**src/rtl/hit_event_arbiter_if.sv**
```systemverilog
// Detector/host-facing bus of hit_event_arbiter: hit and clear inputs, read handshake, status.
// The master side drives hits and read requests; the arbiter is the slave.
interface hit_event_arbiter_if #(
    parameter int NCH = 4,
    parameter int CW  = 8
);
    localparam int CHW = (NCH > 1) ? $clog2(NCH) : 1;

    logic [NCH-1:0] hit;
    logic           clr;
    logic           rd_req;
    logic [CHW-1:0] rd_ch;
    logic           rd_ack;
    logic [CW-1:0]  rd_data;
    logic           rd_ovf;
    logic [NCH-1:0] drop;
    logic           busy;

    modport master (
        output hit, clr, rd_req, rd_ch,
        input  rd_ack, rd_data, rd_ovf, drop, busy
    );

    modport slave (
        input  hit, clr, rd_req, rd_ch,
        output rd_ack, rd_data, rd_ovf, drop, busy
    );
endinterface

```
**src/rtl/hit_event_arbiter.sv**
```systemverilog
// Latches per-channel hit pulses and round-robin grants one channel per cycle to a shared counter.
// Define HIT_SAT_EN for saturating counts; the default build wraps at 2^CW-1 -> 0.
module hit_event_arbiter #(
    parameter int NCH = 4,
    parameter int CW  = 8
) (
    input  logic                 clk,
    input  logic                 reset,
    hit_event_arbiter_if.slave   bus
);
    localparam int          CHW  = (NCH > 1) ? $clog2(NCH) : 1;
    localparam logic [CW-1:0] MAXC = '1;

    typedef enum logic {IDLE, HOLD} rd_state_t;

    logic [NCH-1:0] pending_q, pending_d;
    logic [NCH-1:0] drop_q, drop_d;
    logic [NCH-1:0] ovf_q, ovf_d;
    logic [CHW-1:0] ptr_q, ptr_d;
    logic [CW-1:0]  count_q [NCH];
    logic [CW-1:0]  count_d [NCH];

    logic           grant_vld;
    logic [CHW-1:0] grant_idx;
    logic [NCH-1:0] grant_oh;

    rd_state_t      rd_state_q;
    logic           rd_ack_q;
    logic [CW-1:0]  rd_data_q;
    logic           rd_ovf_q;
    logic [CW-1:0]  rd_cnt_sel;
    logic           rd_ovf_sel;

    // Scan downward so the lowest offset from ptr is the one that sticks.
    always_comb begin : grant_scan
        int idx;
        grant_vld = 1'b0;
        grant_idx = '0;
        idx       = 0;
        for (int k = NCH - 1; k >= 0; k--) begin
            idx = int'(ptr_q) + k;
            if (idx >= NCH) begin
                idx = idx - NCH;
            end
            if (pending_q[idx]) begin
                grant_vld = 1'b1;
                grant_idx = CHW'(idx);
            end
        end
    end

    assign grant_oh = (grant_vld && !bus.clr) ? (NCH'(1) << grant_idx) : '0;

    always_comb begin
        ptr_d = ptr_q;
        if (bus.clr) begin
            ptr_d = '0;
        end else if (grant_vld) begin
            ptr_d = (grant_idx == CHW'(NCH - 1)) ? '0 : grant_idx + 1'b1;
        end
    end

    genvar gi;
    generate
        for (gi = 0; gi < NCH; gi++) begin : g_ch
            logic          at_max;
            logic [CW-1:0] inc_val;

            assign at_max = (count_q[gi] == MAXC);
`ifdef HIT_SAT_EN
            assign inc_val = at_max ? count_q[gi] : count_q[gi] + 1'b1;
`else
            assign inc_val = count_q[gi] + 1'b1;
`endif
            assign count_d[gi]   = bus.clr ? '0 : (grant_oh[gi] ? inc_val : count_q[gi]);
            assign ovf_d[gi]     = !bus.clr && (ovf_q[gi] || (grant_oh[gi] && at_max));
            // A hit on the channel being granted re-arms pending, so neither hit is lost.
            assign pending_d[gi] = !bus.clr && ((pending_q[gi] && !grant_oh[gi]) || bus.hit[gi]);
            assign drop_d[gi]    = !bus.clr &&
                                   (drop_q[gi] || (bus.hit[gi] && pending_q[gi] && !grant_oh[gi]));
        end
    endgenerate

    always_ff @(posedge clk or negedge reset) begin
        if (!reset) begin
            pending_q <= '0;
            drop_q    <= '0;
            ovf_q     <= '0;
            ptr_q     <= '0;
            for (int i = 0; i < NCH; i++) begin
                count_q[i] <= '0;
            end
        end else begin
            pending_q <= pending_d;
            drop_q    <= drop_d;
            ovf_q     <= ovf_d;
            ptr_q     <= ptr_d;
            for (int i = 0; i < NCH; i++) begin
                count_q[i] <= count_d[i];
            end
        end
    end

    always_comb begin
        rd_cnt_sel = '0;
        rd_ovf_sel = 1'b0;
        for (int i = 0; i < NCH; i++) begin
            if (bus.rd_ch == CHW'(i)) begin
                rd_cnt_sel = count_q[i];
                rd_ovf_sel = ovf_q[i];
            end
        end
    end

    // Capture uses pre-edge counts; one ack per request, re-armed only after rd_req drops.
    always_ff @(posedge clk or negedge reset) begin
        if (!reset) begin
            rd_state_q <= IDLE;
            rd_ack_q   <= 1'b0;
            rd_data_q  <= '0;
            rd_ovf_q   <= 1'b0;
        end else begin
            rd_ack_q <= 1'b0;
            case (rd_state_q)
                IDLE: begin
                    if (bus.rd_req) begin
                        rd_data_q  <= rd_cnt_sel;
                        rd_ovf_q   <= rd_ovf_sel;
                        rd_ack_q   <= 1'b1;
                        rd_state_q <= HOLD;
                    end
                end
                HOLD: begin
                    if (!bus.rd_req) begin
                        rd_state_q <= IDLE;
                    end
                end
                default: rd_state_q <= IDLE;
            endcase
        end
    end

    assign bus.rd_ack  = rd_ack_q;
    assign bus.rd_data = rd_data_q;
    assign bus.rd_ovf  = rd_ovf_q;
    assign bus.drop    = drop_q;
    assign bus.busy    = |pending_q;
endmodule

```
**src/flat_wrapper.sv**
```systemverilog
// flat-port wrapper written by rule: the top's interface ports become plain ports
module hit_event_arbiter_flat 
#(
    parameter int NCH = 4,
    parameter int CW  = 8
)
  (clk, reset, bus_hit, bus_clr, bus_rd_req, bus_rd_ch, bus_rd_ack, bus_rd_data, bus_rd_ovf, bus_drop, bus_busy);
  hit_event_arbiter_if #(.NCH(NCH), .CW(CW)) bus_i ();
  input  logic clk;
  input  logic reset;
  input wire logic [$bits(bus_i.hit)-1:0] bus_hit;
  input wire logic [$bits(bus_i.clr)-1:0] bus_clr;
  input wire logic [$bits(bus_i.rd_req)-1:0] bus_rd_req;
  input wire logic [$bits(bus_i.rd_ch)-1:0] bus_rd_ch;
  output wire logic [$bits(bus_i.rd_ack)-1:0] bus_rd_ack;
  output wire logic [$bits(bus_i.rd_data)-1:0] bus_rd_data;
  output wire logic [$bits(bus_i.rd_ovf)-1:0] bus_rd_ovf;
  output wire logic [$bits(bus_i.drop)-1:0] bus_drop;
  output wire logic [$bits(bus_i.busy)-1:0] bus_busy;
  assign bus_i.hit = bus_hit;
  assign bus_i.clr = bus_clr;
  assign bus_i.rd_req = bus_rd_req;
  assign bus_i.rd_ch = bus_rd_ch;
  assign bus_rd_ack = bus_i.rd_ack;
  assign bus_rd_data = bus_i.rd_data;
  assign bus_rd_ovf = bus_i.rd_ovf;
  assign bus_drop = bus_i.drop;
  assign bus_busy = bus_i.busy;
  hit_event_arbiter #(.NCH(NCH), .CW(CW)) u_core (.clk(clk), .reset(reset), .bus(bus_i));
endmodule
```
**config.mk**
```make
export PLATFORM = asap7
export DESIGN_NAME = hit_event_arbiter_flat
export DESIGN_NICKNAME = d
export VERILOG_FILES = /design/src/rtl/hit_event_arbiter_if.sv /design/src/rtl/hit_event_arbiter.sv /design/src/flat_wrapper.sv
export SDC_FILE = /design/constraint.sdc
export NUM_CORES = 1
export LEC_CHECK = 0
export ABC_AREA = 1
export BUFFER_PORTS_ARGS = -buffer_cell BUFx4_ASAP7_75t_R
export CAP_MARGIN = 40
export CORE_MARGIN = 1
export CORE_UTILIZATION = 50
export CORNER = WC
export CTS_CLUSTER_SIZE = 12
export DETAILED_ROUTE_END_ITERATION = 8
export PLACE_DENSITY_LB_ADDON = 0.25
export SYNTH_ARGS = -nofsm -noshare
export SYNTH_HDL_FRONTEND = slang
export SYNTH_SLANG_ARGS = --single-unit
```
**constraint.sdc**
```tcl
# times in ps, capacitances in fF
create_clock -name clk -period 1010 [get_ports clk]
set_input_delay 50.5 -clock clk [delete_from_list [all_inputs] [get_ports clk]]
set_output_delay 50.5 -clock clk [all_outputs]
set_load 2 [all_outputs]
```
## Word-level counts from Yosys, hierarchy flattened

Index checks and enable logic that the tools add are counted.

- Reductions and logical operators: 54
- Multiply operators: 0
- Equal/unequal tests: 8
- Div/mod/pow operators: 0
- Multiplexer cells: 46
- Shift-type cells: 1
- $lt $le $gt $ge: 8
- Add/sub/neg operators: 12
- Bitwise logic cells: 1

Operators with widths:

| operator | number |
|---|---|
| 32-bit by 4-bit less-than comparator with 1-bit output (second input constant) | 4 |
| 32-bit two-way mux | 4 |
| 32-bit by 4-bit >= comparator with 1-bit output (second input constant) | 3 |
| 8-bit two-way mux | 12 |
| 32-bit by 4-bit subtractor with 32-bit output (second input constant) | 3 |
| 8-bit by 1-bit adder with 8-bit output (second input constant) | 4 |
| 8-bit equality test (second input constant) | 4 |
| 1-bit logical AND | 29 |
| 1-bit two-way mux | 18 |
| 2-bit two-way mux | 7 |
| 1-bit logical OR | 12 |
| 2-bit nonzero test | 5 |
| 1-bit binary-select mux with 2-bit select | 4 |
| 2-bit by 2-bit adder with 3-bit output (second input constant) | 2 |
| 2-bit equality test (second input constant) | 3 |
| 1-bit zero test | 5 |
| 4-bit two-way mux | 1 |
| 4-bit OR reduction | 1 |
| 1-bit by 2-bit << shifter with 4-bit output (first input constant) | 1 |
| 2-bit by 3-bit subtractor with 4-bit output (second input constant) | 1 |
| 2-bit by 1-bit adder with 3-bit output (second input constant) | 1 |
| 2-bit by 3-bit >= comparator with 1-bit output (second input constant) | 1 |
| 2-bit by 1-bit adder with 2-bit output (second input constant) | 1 |
| 2-bit by 1-bit equality test with 1-bit output (second input constant) | 1 |
| 3 further kinds | 3 |

- Logic and storage cells: 142
- RAM bits: 0
- Memories kept: 0
- Register bits after elaboration: 57
- Bits in latches: 0
- Memory bits (read-only): 0
- Output and inout port bits: 15
- Bits of input ports: 10

## Logic depth before layout (Yosys ltp)

Gate-level depths: netlist (run 1).

- Depth after elaboration: 16
- Mapped depth: 13
- Mapped depth without buffers: 12

## Worst setup path before layout (run 1)

OpenSTA, ideal clock, no wires.

- Path type: reg2reg
- Start point: register u_core.ptr_q[0]
- End point: register u_core.ovf_q[1]
- Buffers on the path: 1
- Cell stages (with the launch flop): 13
- Required time: 970.9 ps
- Slack: 481.0 ps
- Library setup time: 39.1 ps
- Arrival time: 489.9 ps
- Period minus slack after synthesis: 529.0 ps
- Path through: DFFASRHQNx1 > INVx3 > BUFx4f > NOR2x1 > OAI21x1 > NAND2x1 > AOI21x1 > NOR2x1 > OAI21x1 > NAND2x1 > INVx1 > NAND2x1 > AOI21x1

- Longest elaborated chain between the ends: 15
- Elaborated cells between the ends (all ways): 41
- Classes of those cells: add/sub (7); order compare (4); shift (1); mux (25); reduce/logical (4)

RTL lines:

| item | line | RTL |
|---|---|---|
| start: declaration | hit_event_arbiter.sv:19 | `logic [CHW-1:0] ptr_q, ptr_d;` |
| start signal: assignment | hit_event_arbiter.sv:97 | `ptr_q <= ptr_d;` |
| 2-bit by 2-bit adder with 3-bit output | hit_event_arbiter.sv:41 | `idx = int'(ptr_q) + k;` |
| 32-bit by 4-bit subtractor with 32-bit output / 32-bit by 4-bit >= comparator with 1-bit output (equally long branches) | hit_event_arbiter.sv:43, hit_event_arbiter.sv:42 |  |
| 32-bit two-way mux | hit_event_arbiter.sv:42 | `if (idx >= NCH) begin` |
| 1-bit binary-select mux with 2-bit select | hit_event_arbiter.sv:45 | `if (pending_q[idx]) begin` |
| 1-bit two-way mux (not written as such) (2 in series) | hit_event_arbiter.sv:45 |  |
| 2-bit two-way mux / 1-bit two-way mux (equally long branches) (4 in series) | hit_event_arbiter.sv:45 |  |
| 1-bit by 2-bit << shifter with 4-bit output / 1-bit logical AND (equally long branches) | hit_event_arbiter.sv:52 | `assign grant_oh = (grant_vld && !bus.clr) ? (NCH'(1) << grant_idx) : '0;` |
| 4-bit two-way mux (*) | hit_event_arbiter.sv:52 |  |
| 1-bit logical AND (*) | hit_event_arbiter.sv:76 | `assign ovf_d[gi] = !bus.clr && (ovf_q[gi] \|\| (grant_oh[gi] && at_max));` |
| 1-bit logical OR (*) | hit_event_arbiter.sv:76 |  |
| 1-bit logical AND (*) | hit_event_arbiter.sv:76 |  |
| via u_core.ovf_d[1] | hit_event_arbiter.sv:18 | `logic [NCH-1:0] ovf_q, ovf_d;` |
| end signal: assignment | hit_event_arbiter.sv:96 | `ovf_q <= ovf_d;` |
| end: declaration | hit_event_arbiter.sv:18 |  |

The timed path passes the listed nets; every way through them passes the cells marked *. The select of a mux whose other input is x is not followed.
A chain may end at the register's enable or synchronous reset.

## Final worst setup path (run 1)

- Start point: register u_core.ptr_q[0]
- End point: register u_core.count_q[2] in the netlist's numbering

- Longest elaborated chain between the ends: 13
- Elaborated cells between the ends (all ways): 39
- Classes of those cells: add/sub (7); order compare (4); shift (1); mux (25); reduce/logical (2)

RTL lines:

| item | line | RTL |
|---|---|---|
| 2-bit by 2-bit adder with 3-bit output | hit_event_arbiter.sv:41 |  |
| 32-bit by 4-bit subtractor with 32-bit output / 32-bit by 4-bit >= comparator with 1-bit output (equally long branches) | hit_event_arbiter.sv:43, hit_event_arbiter.sv:42 |  |
| 32-bit two-way mux | hit_event_arbiter.sv:42 |  |
| 1-bit binary-select mux with 2-bit select | hit_event_arbiter.sv:45 |  |
| 1-bit two-way mux (not written as such) (2 in series) | hit_event_arbiter.sv:45 |  |
| 2-bit two-way mux / 1-bit two-way mux (equally long branches) (4 in series) | hit_event_arbiter.sv:45 |  |
| 1-bit by 2-bit << shifter with 4-bit output / 1-bit logical AND (equally long branches) | hit_event_arbiter.sv:52 |  |
| 4-bit two-way mux (*) | hit_event_arbiter.sv:52 |  |
| 2-bit nonzero test (no line) (*) | - |  |
| end signal: indexed assignment | hit_event_arbiter.sv:99 | `count_q[i] <= count_d[i];` |
| end: declaration | hit_event_arbiter.sv:20 | `logic [CW-1:0] count_q [NCH];` |

Every way passes the cells marked *; elsewhere a longest branch is shown, timed or not. The select of a mux whose other input is x is not followed.

==> results of run 1 <==
[routing by layer]
metal  up-vias  global-route usage, %  wire [um]
M5           0                   2.37         25
M7           -                      0          0
M2        2074                   18.8        370
M4          28                   2.08         69
M6           0                      0          0
M1        1438                      -          -
M3         162                   16.9        508
[cells in the mapped netlist (all sizes together)]
| cell type | number |
|---|---|
| BUF | 14 |
| INV | 68 |
| XOR2 | 12 |
| OA211 | 2 |
| NAND2 | 60 |
| OR4 | 1 |
| AO22 | 4 |
| AND4 | 1 |
| OAI22 | 10 |
| OA21 | 7 |
| OAI21 | 38 |
| XNOR2 | 3 |
| AOI221 | 3 |
| AND3 | 10 |
| AO221 | 2 |
| AOI21 | 29 |
| OR5 | 1 |
| AND2 | 14 |
| NOR2 | 41 |
| OR3 | 4 |
| TIEHI | 1 |
| OR2 | 1 |
| DFFASRHQN | 57 |
| AO21 | 28 |
[worst max-delay path: cells and delay by family (launching register included)]
family                 cells  cell delay (ps)
AO/OA/AOI/OAI              4              222
buffers and inverters      4              162
flip-flops                 1              175
AND/OR/NAND/NOR            3              105
[worst max-delay path by stage]
stage / end / cells after the start
after global placement: u_core.count_q[1] / 11
after floorplan: u_core.ovf_q[1] / 12
after CTS: u_core.count_q[1] / 11
after global routing: u_core.count_q[2] / 11
after detailed placement: u_core.count_q[1] / 11
final: u_core.count_q[2] / 11
[cell usage in the layout (no fill, tap or decap), drive strengths merged, types with 12 or more instances in the layout]
cell type  Yosys  layout
INV           68      73
NAND2         60      60
DFFASRHQN     57      57
TIEHI          1      57
BUF           14      44
NOR2          41      41
OAI21         38      38
AOI21         29      29
AO21          28      28
AND2          14      14
XOR2          12      12
[flip-flops by register name, summed over array words and instances (netlist names)]
register / flops
u_core.count_q: 32
u_core.bus.rd_data: 8
u_core.bus.drop: 4
u_core.ovf_q: 4
u_core.pending_q: 4
u_core.ptr_q: 2
u_core.bus.rd_ack: 1
u_core.bus.rd_ovf: 1
u_core.rd_state_q: 1
[power by group]
part	switching (mW)	internal [mW]
combinational	0.0536	0.0293
sequential	0.00889	0.0415
clock	0.0212	0.0150
total	0.0837	0.0858
[logic make-up after synthesis]
kind of cell,after synthesis
AND/OR/NAND/NOR,133
other,1
flip-flops,57
XOR/XNOR,15
AO/OA/AOI/OAI,123
buffers and inverters,82
[final cells by class]
cell class                 instances  share of cell area (%)
clock buffer                      11                    1.67
tie                               57                    4.01
clock inverter                     5                   0.728
tap                               76                    3.57
inverter                          68                    4.84
timing repair buffer              33                    5.00
multi-input combinational        271                    45.4
sequential                        57                    34.8
[stage by stage]
| step | power, mW | util (%) | worst slack, ps | cells |
|---|---|---|---|---|
| finish | 0.170 | 58.4 | 307 | 578 |
| global route | 0.177 | 58.4 | 285 | 578 |
| CTS | 0.171 | 58.3 | 313 | 577 |
| detailed placement | 0.135 | 56.4 | 320 | 554 |
| global placement | 0.133 | 56.4 | 336 | 554 |
| floorplan | 0.124 | - | 481 | 467 |
==> impl_metrics.yaml, run 1 <==
status:
  status: "completed"
worst_setup_path:
  worstPathRequired_ps: 1071
  critical_path.cell_chain: "INVx3, NOR2x1, INVx1, AO21x1, NAND2x1, AND2x2, INVx1, OAI21x1, AOI21x1, INVx1, OAI22x1"
  start_kind: "flop"
  cp-end-kind: "flop"
  crit_top_cell: "INVx1"
  cp_slowest_cell: "DFFASRHQNx1"
  rr_worst_depth: 11
  worst-setup-path-type: "reg -> reg"
  worstReg2RegStart: "u_core.ptr_q[0]"
  crit_fanout: 12
  cp_data_arrival_time_ps: 764
  r2r-end: "u_core.count_q[2]"
  worst_path_largest_cell_delay_ps: 175
  regToRegSetupSlack_ps: 307
  critPathLaunch: "u_core.ptr_q[0]"
routing:
  via_per_inst: 6.40
  routedWlPerCell_um: 1.68
  drt_pass1_iterations: 4
  drtAntennaViolNets: 0
  vias: 3702
  initialDrtViolationCount: 57
  drcViolationCount: 0
  wl_um: 973
floorplan:
  fp.dieH_um: 12.4
  fp-row-count: 38
  start_util_pct: 50.8
  coreArea_um2: 106
  io_pins: 25
  fp.dieW_um: 12.4
  dieArea_um2: 154
synthesis:
  yosys_warnings: 1
  ys_types: 28
  synth_area_um2: 54.1
  yosys-top-cells-area: "DFFASRHQNx1 40%, NAND2x1 9.7%, OAI21x1 8.2%"
  yosys.area.top_type: "DFFASRHQNx1"
  avgSynthCellArea_um2: 0.132
  netlist.area_leader.share_pct: 39.9
  synthCells: 411
  ys_seq_area_share_pct: 39.9
  synth_seq_cells: 57
  synth_comb_area_leader: "compound AO/OA/AOI/OAI gates"
  synth_compound_area_share_pct: 26.1
  synth_simple_gate_area_share_pct: 21.6
  synth-xor-area-share_pct: 4.45
  synth_fa_ha_area_share_pct: 0
clock_network:
  cts_made_buffers: 9
  cts.repair.resized: 0
  clock-sinks: 57
  clk_pin_slew_ps: 52
  cts_max_path_buffers: 2
  cts_root_buffer: "BUFx2"
  clkLatencyLatePin_ps: 97
  post-cts-setup-buffers: 0
  cts_max_level: 3
  cts_tree: "done"
  cts_hold_buf: 7
sta:
  holdWs_ps: 9.54
  period_minus_slack_ps: 703
  period_share_pct: 69.6
  rsz0062_at_grt: "false"
  setup_tns_ps: 0
  skew_ps: 9.11
  finalSetupViolations: 0
  max-slew-margin-rel_pct: 33.0
  worst_slew_pin_slew_ps: 214
  clock.fmax_mhz: 1420
  finalHoldViolCount: 0
  final-max-slew-violation-count: 0
placed_design:
  post_dp_cell_area_um2: 60.0
  io_buffers: 24
  gp_congestion: 0.575
  dp_hpwl_um: 738
worst_hold_path:
  min_path_type: "in -> async"
global_routing:
  grt_max_degree: 58
  grt_first_pass_wirelength_um: 1610
  gr-total-overflow: 0
  grt_pass1_vias: 3430
  grtUsageTotal_pct: 8.19
power_and_ir_drop:
  irDropWorstVdd_uv: 1540
  leakage_nw: 610
  pwr_density_cell_nw_per_um2: 2740
finish:
  area_growth_pct: 14.8
  final_nets: 507
  fillers: 592
  antenna_cells: 0
  drive_gt1_share_pct: 17.7
  seq_area_um2: 21.6
  multi_input_area_um2: 28.2
  finish.instance_area_um2: 62.1
flow_run:
  drv_cap: 0
No activity file was read; power rests on OpenSTA's default activity.
==> run 2: changes to the inputs <==
==> constraint.sdc (replaced) <==
# times in ps, capacitances in fF
create_clock -name clk -period 650 [get_ports clk]
set_input_delay 32.5 -clock clk [delete_from_list [all_inputs] [get_ports clk]]
set_output_delay 32.5 -clock clk [all_outputs]
set_load 2 [all_outputs]
==> impl_metrics.yaml, run 2 (synthesized netlist as in run 1, its figures left out) <==
routing:
  dr_wl_m3_um: 496
  via_per_inst: 6.37
  wl_um: 977
  routedWlPerCell_um: 1.65
  drtAntennaViolNets: 0
  route.m4.wl_um: 71
  vias: 3764
  m2Wirelength_um: 377
  initialDrtViolationCount: 91
  drcViolationCount: 0
  drt_pass1_iterations: 2
sta:
  finalHoldViolCount: 0
  final-max-slew-violation-count: 0
  worst_slew_pin_slew_ps: 173
  final.setup.worst_slack_ps: 41.0
  finalSetupViolations: 0
  period_minus_slack_ps: 609
  holdWs_ps: 13.2
  setup_tns_ps: 0
  max-slew-margin-rel_pct: 46.0
  period_share_pct: 93.7
  rsz0062_at_grt: "false"
  skew_ps: 10.0
  clock.fmax_mhz: 1640
worst_setup_path:
  worst-setup-path-type: "reg -> reg"
  cp_slowest_cell: "DFFASRHQNx1"
  start_kind: "flop"
  regToRegSetupSlack_ps: 41
  worst_path_largest_cell_delay_ps: 143
  cp_top_family: "buffers and inverters"
  cp-end-kind: "flop"
  crit_buf_inv: 4
  critical_path.cell_chain: "INVx3, NOR2x1, INVx1, AO21x1, NAND2x1, AND2x2, INVx1, OAI21x1, AOI21x1, BUFx2, NAND2x1, OAI21x1"
  crit_fanout: 11
  worstPathRequired_ps: 712
  cp_data_arrival_time_ps: 671
global_routing:
  gr-total-overflow: 0
  grt.m4_usage_pct: 1.87
  grt_pass1_vias: 3492
  grt_max_degree: 37
  m2_usage_pct: 19.2
  grtUsagem3_pct: 17.1
  grt_first_pass_wirelength_um: 1640
  grtUsageTotal_pct: 8.41
  grt-busiest-layer: "M2"
floorplan:
  io_pins: 25
  fp-row-count: 38
  fp.dieH_um: 12.4
  coreArea_um2: 106
  fp.dieW_um: 12.4
  dieArea_um2: 154
  start_util_pct: 50.8
finish:
  final_nets: 521
  area_growth_pct: 16.4
  layout_common_cells: "67 x INVx1, 60 x NAND2x1, 57 x DFFASRHQNx1, 57 x TIEHIx1, 41 x NOR2x1"
  largest_register_ffs: 32
  drive_gt1_share_pct: 19.8
  final_common_cell: "INVx1"
  postLayoutCoreUtil_pct: 59.2
  regMostFlops: "u_core.count_q"
  antenna_cells: 0
status:
  status: "completed"
clock_network:
  cts_tree: "done"
  cts_made_buffers: 9
  cts_root_buffer: "BUFx2"
  clkLatencyLatePin_ps: 95
  clk_pin_slew_ps: 45
  cts_max_path_buffers: 2
  clock-sinks: 57
  cts_max_level: 3
  post-cts-setup-buffers: 0
placed_design:
  dp_hpwl_um: 717
  gp_congestion: 0.559
  io_buffers: 24
  pre_cts_slack_ps: 45.8
flow_run:
  drv_cap: 0
power_and_ir_drop:
  leakage_nw: 620
  irDropWorstVdd_uv: 2610
  design_power_total_mw: 0.262
  pwr_density_cell_nw_per_um2: 4170
worst_hold_path:
  min_path_type: "in -> reg"
[run 2: changes by cell type in the layout (fill, tap and decap cells not counted)]
cell   delta
BUFx2    +16
INVx3     +1
INVx4     -3
INVx6     -1
[run 2: worst paths after layout]
path	cells after the start	to	startpoint
max in group asynchronous	5	u_core.bus.rd_ack	reset
setup reg to reg	12	u_core.count_q[6]	u_core.ptr_q[0]
hold / removal	4	u_core.bus.rd_data[7]	bus_rd_ch[0]
hold reg to reg	1	u_core.bus.rd_data[6]	u_core.bus.rd_data[6]
setup / recovery	12	u_core.count_q[6]	u_core.ptr_q[0]
min in group asynchronous	4	u_core.count_q[26]	reset
[run 2: where the power goes]
group | switching [mW] | total, mW | leakage [nW] | internal [mW]
clock network | 0.0290 | 0.0523 | 20.0 | 0.0232
registers | 0.0120 | 0.0766 | 109 | 0.0646
logic | 0.0855 | 0.134 | 491 | 0.0475
[run 2: layout make-up]
cell class / count / area (um^2)
clock buffers: 13 / 1.18
clock inverters: 2 / 0.146
fillers: 596 / 43.4
inverters: 68 / 3.00
multi-input cells: 271 / 28.2
flip-flops and latches: 57 / 21.6
well taps: 76 / 2.22
tie cells: 57 / 2.49
repair buffers: 47 / 4.13
[run 2: repair_timing]
| action | CTS | global route |
|---|---|---|
| hold endpoints to repair | 74 | 5 |
| gates resized for setup | 0 | 0 |
| setup endpoints to repair | 0 | 0 |
| hold buffers | 14 | 4 |
[run 2: metal layers]
metal / vias up / share of wire [%]
M5: 0 / 3.2
M7: - / 0
M3: 169 / 51
M4: 33 / 7.3
M2: 2097 / 39
M1: 1465 / -
M6: 0 / 0
[run 2: per-stage QoR]
step | instances | area [um^2]
2_1_floorplan | 467 | 56.5
3_3_place_gp | 558 | 60.3
3_5_place_dp | 558 | 60.3
4_1_cts | 587 | 62.7
5_1_grt | 591 | 63.0
6_report | 591 | 63.0
[run 2: worst register-to-register path, stage by stage (launching register included)]
cell and delay (ps):
DFFASRHQNx1 143, INVx3 59, NOR2x1 37, INVx1 19, AO21x1 35, NAND2x1 25, AND2x2 41, INVx1 18
OAI21x1 50, AOI21x1 34, BUFx2 71, NAND2x1 32, OAI21x1 16
==> run 3: changes to the inputs <==
--- a/config.mk
+++ b/config.mk
@@ -9,11 +9,13 @@
 export BUFFER_PORTS_ARGS = -buffer_cell BUFx4_ASAP7_75t_R
 export CAP_MARGIN = 40
 export CORE_MARGIN = 1
-export CORE_UTILIZATION = 50
+export CORE_UTILIZATION = 56
 export CORNER = WC
 export CTS_CLUSTER_SIZE = 12
 export DETAILED_ROUTE_END_ITERATION = 8
+export GPL_TIMING_DRIVEN = 1
 export PLACE_DENSITY_LB_ADDON = 0.25
+export SLEW_MARGIN = 20
 export SYNTH_ARGS = -nofsm -noshare
 export SYNTH_HDL_FRONTEND = slang
 export SYNTH_SLANG_ARGS = --single-unit
==> impl_metrics.yaml, run 3 (synthesized netlist as in run 1, its figures left out) <==
finish:
  final_nets: 522
  antenna_cells: 0
  area_growth_pct: 16.8
  fillers: 507
  postLayoutCoreUtil_pct: 66.5
  largest_register_ffs: 32
  regMostFlops: "u_core.count_q"
  final_common_cell: "INVx1"
  layout_common_cells: "67 x INVx1, 60 x NAND2x1, 57 x DFFASRHQNx1, 57 x TIEHIx1, 41 x NOR2x1"
  drive_gt1_share_pct: 20.1
worst_setup_path:
  worst-setup-path-type: "reg -> reg"
  worstPathRequired_ps: 711
  cp-end-kind: "flop"
  cp_data_arrival_time_ps: 666
  crit_fanout: 11
  regToRegSetupSlack_ps: 45
  start_kind: "flop"
  rr_worst_depth: 11
floorplan:
  fp-row-count: 36
  start_util_pct: 56.9
  fp.dieH_um: 11.8
  coreArea_um2: 95.0
  fp.dieW_um: 11.8
  io_pins: 25
  dieArea_um2: 140
clock_network:
  cts_tree: "done"
  cts_max_level: 3
  cts_max_path_buffers: 2
  cts.repair.resized: 0
  clkLatencyLatePin_ps: 96
  clock-sinks: 57
  cts_made_buffers: 9
  cts_root_buffer: "BUFx2"
  clk_pin_slew_ps: 47
  cts_hold_buf: 17
  post-cts-setup-buffers: 0
power_and_ir_drop:
  design_power_total_mw: 0.271
  irDropWorstVdd_uv: 2500
  leakage_nw: 629
  pwr_density_cell_nw_per_um2: 4290
sta:
  period_share_pct: 93.1
  finalSetupViolations: 0
  period_minus_slack_ps: 605
  max-slew-margin-rel_pct: 47.9
  finalHoldViolCount: 0
  final-max-slew-violation-count: 0
  rsz0062_at_grt: "false"
  clock.fmax_mhz: 1650
  worst_slew_pin_slew_ps: 167
  skew_ps: 10.1
  setup_tns_ps: 0
global_routing:
  grt_pass1_vias: 3542
  gr-total-overflow: 0
  grt_max_degree: 45
  grtUsageTotal_pct: 9.29
  grt_first_pass_wirelength_um: 1660
routing:
  vias: 3844
  drcViolationCount: 0
  dr_wl_m3_um: 517
  initialDrtViolationCount: 121
  drt_pass1_iterations: 2
  via_per_inst: 6.53
  m2Wirelength_um: 372
  drtAntennaViolNets: 0
  routedWlPerCell_um: 1.70
  wl_um: 1000
  route.m4.wl_um: 91
placed_design:
  gp_congestion: 0.539
  dp_hpwl_um: 721
  io_buffers: 24
status:
  status: "completed"
worst_hold_path:
  min_path_type: "in -> async"
flow_run:
  drv_cap: 0
run 3: cell types whose count changed in the layout (fill, tap and decap cells not counted), sizes merged:
cell  change
BUF       +1
INV       +1
run 3: metal layers:
| layer | vias to the layer above | track usage, % | part of all wire, % |
|---|---|---|---|
| M7 | - | 0 | 0 |
| M6 | 0 | 0 | 0 |
| M5 | 2 | 2.11 | 1.9 |
| M4 | 29 | 2.30 | 9.1 |
| M3 | 220 | 18.9 | 52 |
| M2 | 2125 | 22.1 | 37 |
| M1 | 1468 | - | - |
run 3: path summary, 6_finish.rpt:
path | startpoint | endpoint
max | u_core.ptr_q[0] | u_core.ovf_q[1]
min | reset | u_core.count_q[12]
max reg2reg | u_core.ptr_q[0] | u_core.ovf_q[1]
min reg2reg | u_core.bus.rd_data[6] | u_core.bus.rd_data[6]
max in group asynchronous | reset | u_core.count_q[17]
min in group clk | bus_hit[2] | u_core.pending_q[2]
run 3: power breakdown:
group	total, mW	switching (mW)	internal [mW]
combinational	0.136	0.0878	0.0475
clock	0.0598	0.0319	0.0279
sequential	0.0754	0.0107	0.0645
total	0.271	0.130	0.140
run 3: worst max-delay path: stages, from the launching register on:
cell	delay, ps
DFFASRHQNx1	105
BUFx2	70
XNOR2x2	78
NOR2x1	23
NOR2x1	25
NAND2x1	23
NOR2x1	24
OAI21x1	70
NAND2x1	56
INVx1	51
NAND2x1	24
AOI21x1	21
run 3: area by class of cell:
type                       count  area, um^2  share of cell area (%)
clock inverter                 3       0.248                   0.392
tie                           57        2.49                    3.95
clock buffer                  13        1.31                    2.08
timing repair buffer          48        4.20                    6.65
inverter                      68        3.00                    4.76
tap                           72        2.10                    3.32
sequential                    57        21.6                    34.2
multi-input combinational    271        28.2                    44.6
run 3: per-stage QoR:
stage          cell area (um^2)  instances  hold WS (ps)  setup slack [ps]
2_1_floorplan              56.5        467          4.25               121
3_3_place_gp               60.2        554          52.3              61.6
3_5_place_dp               60.2        554          52.5              52.2
4_1_cts                    63.0        587          4.41              48.0
5_1_grt                    63.2        589          1.92              16.2
6_report                   63.2        589          6.64              44.9
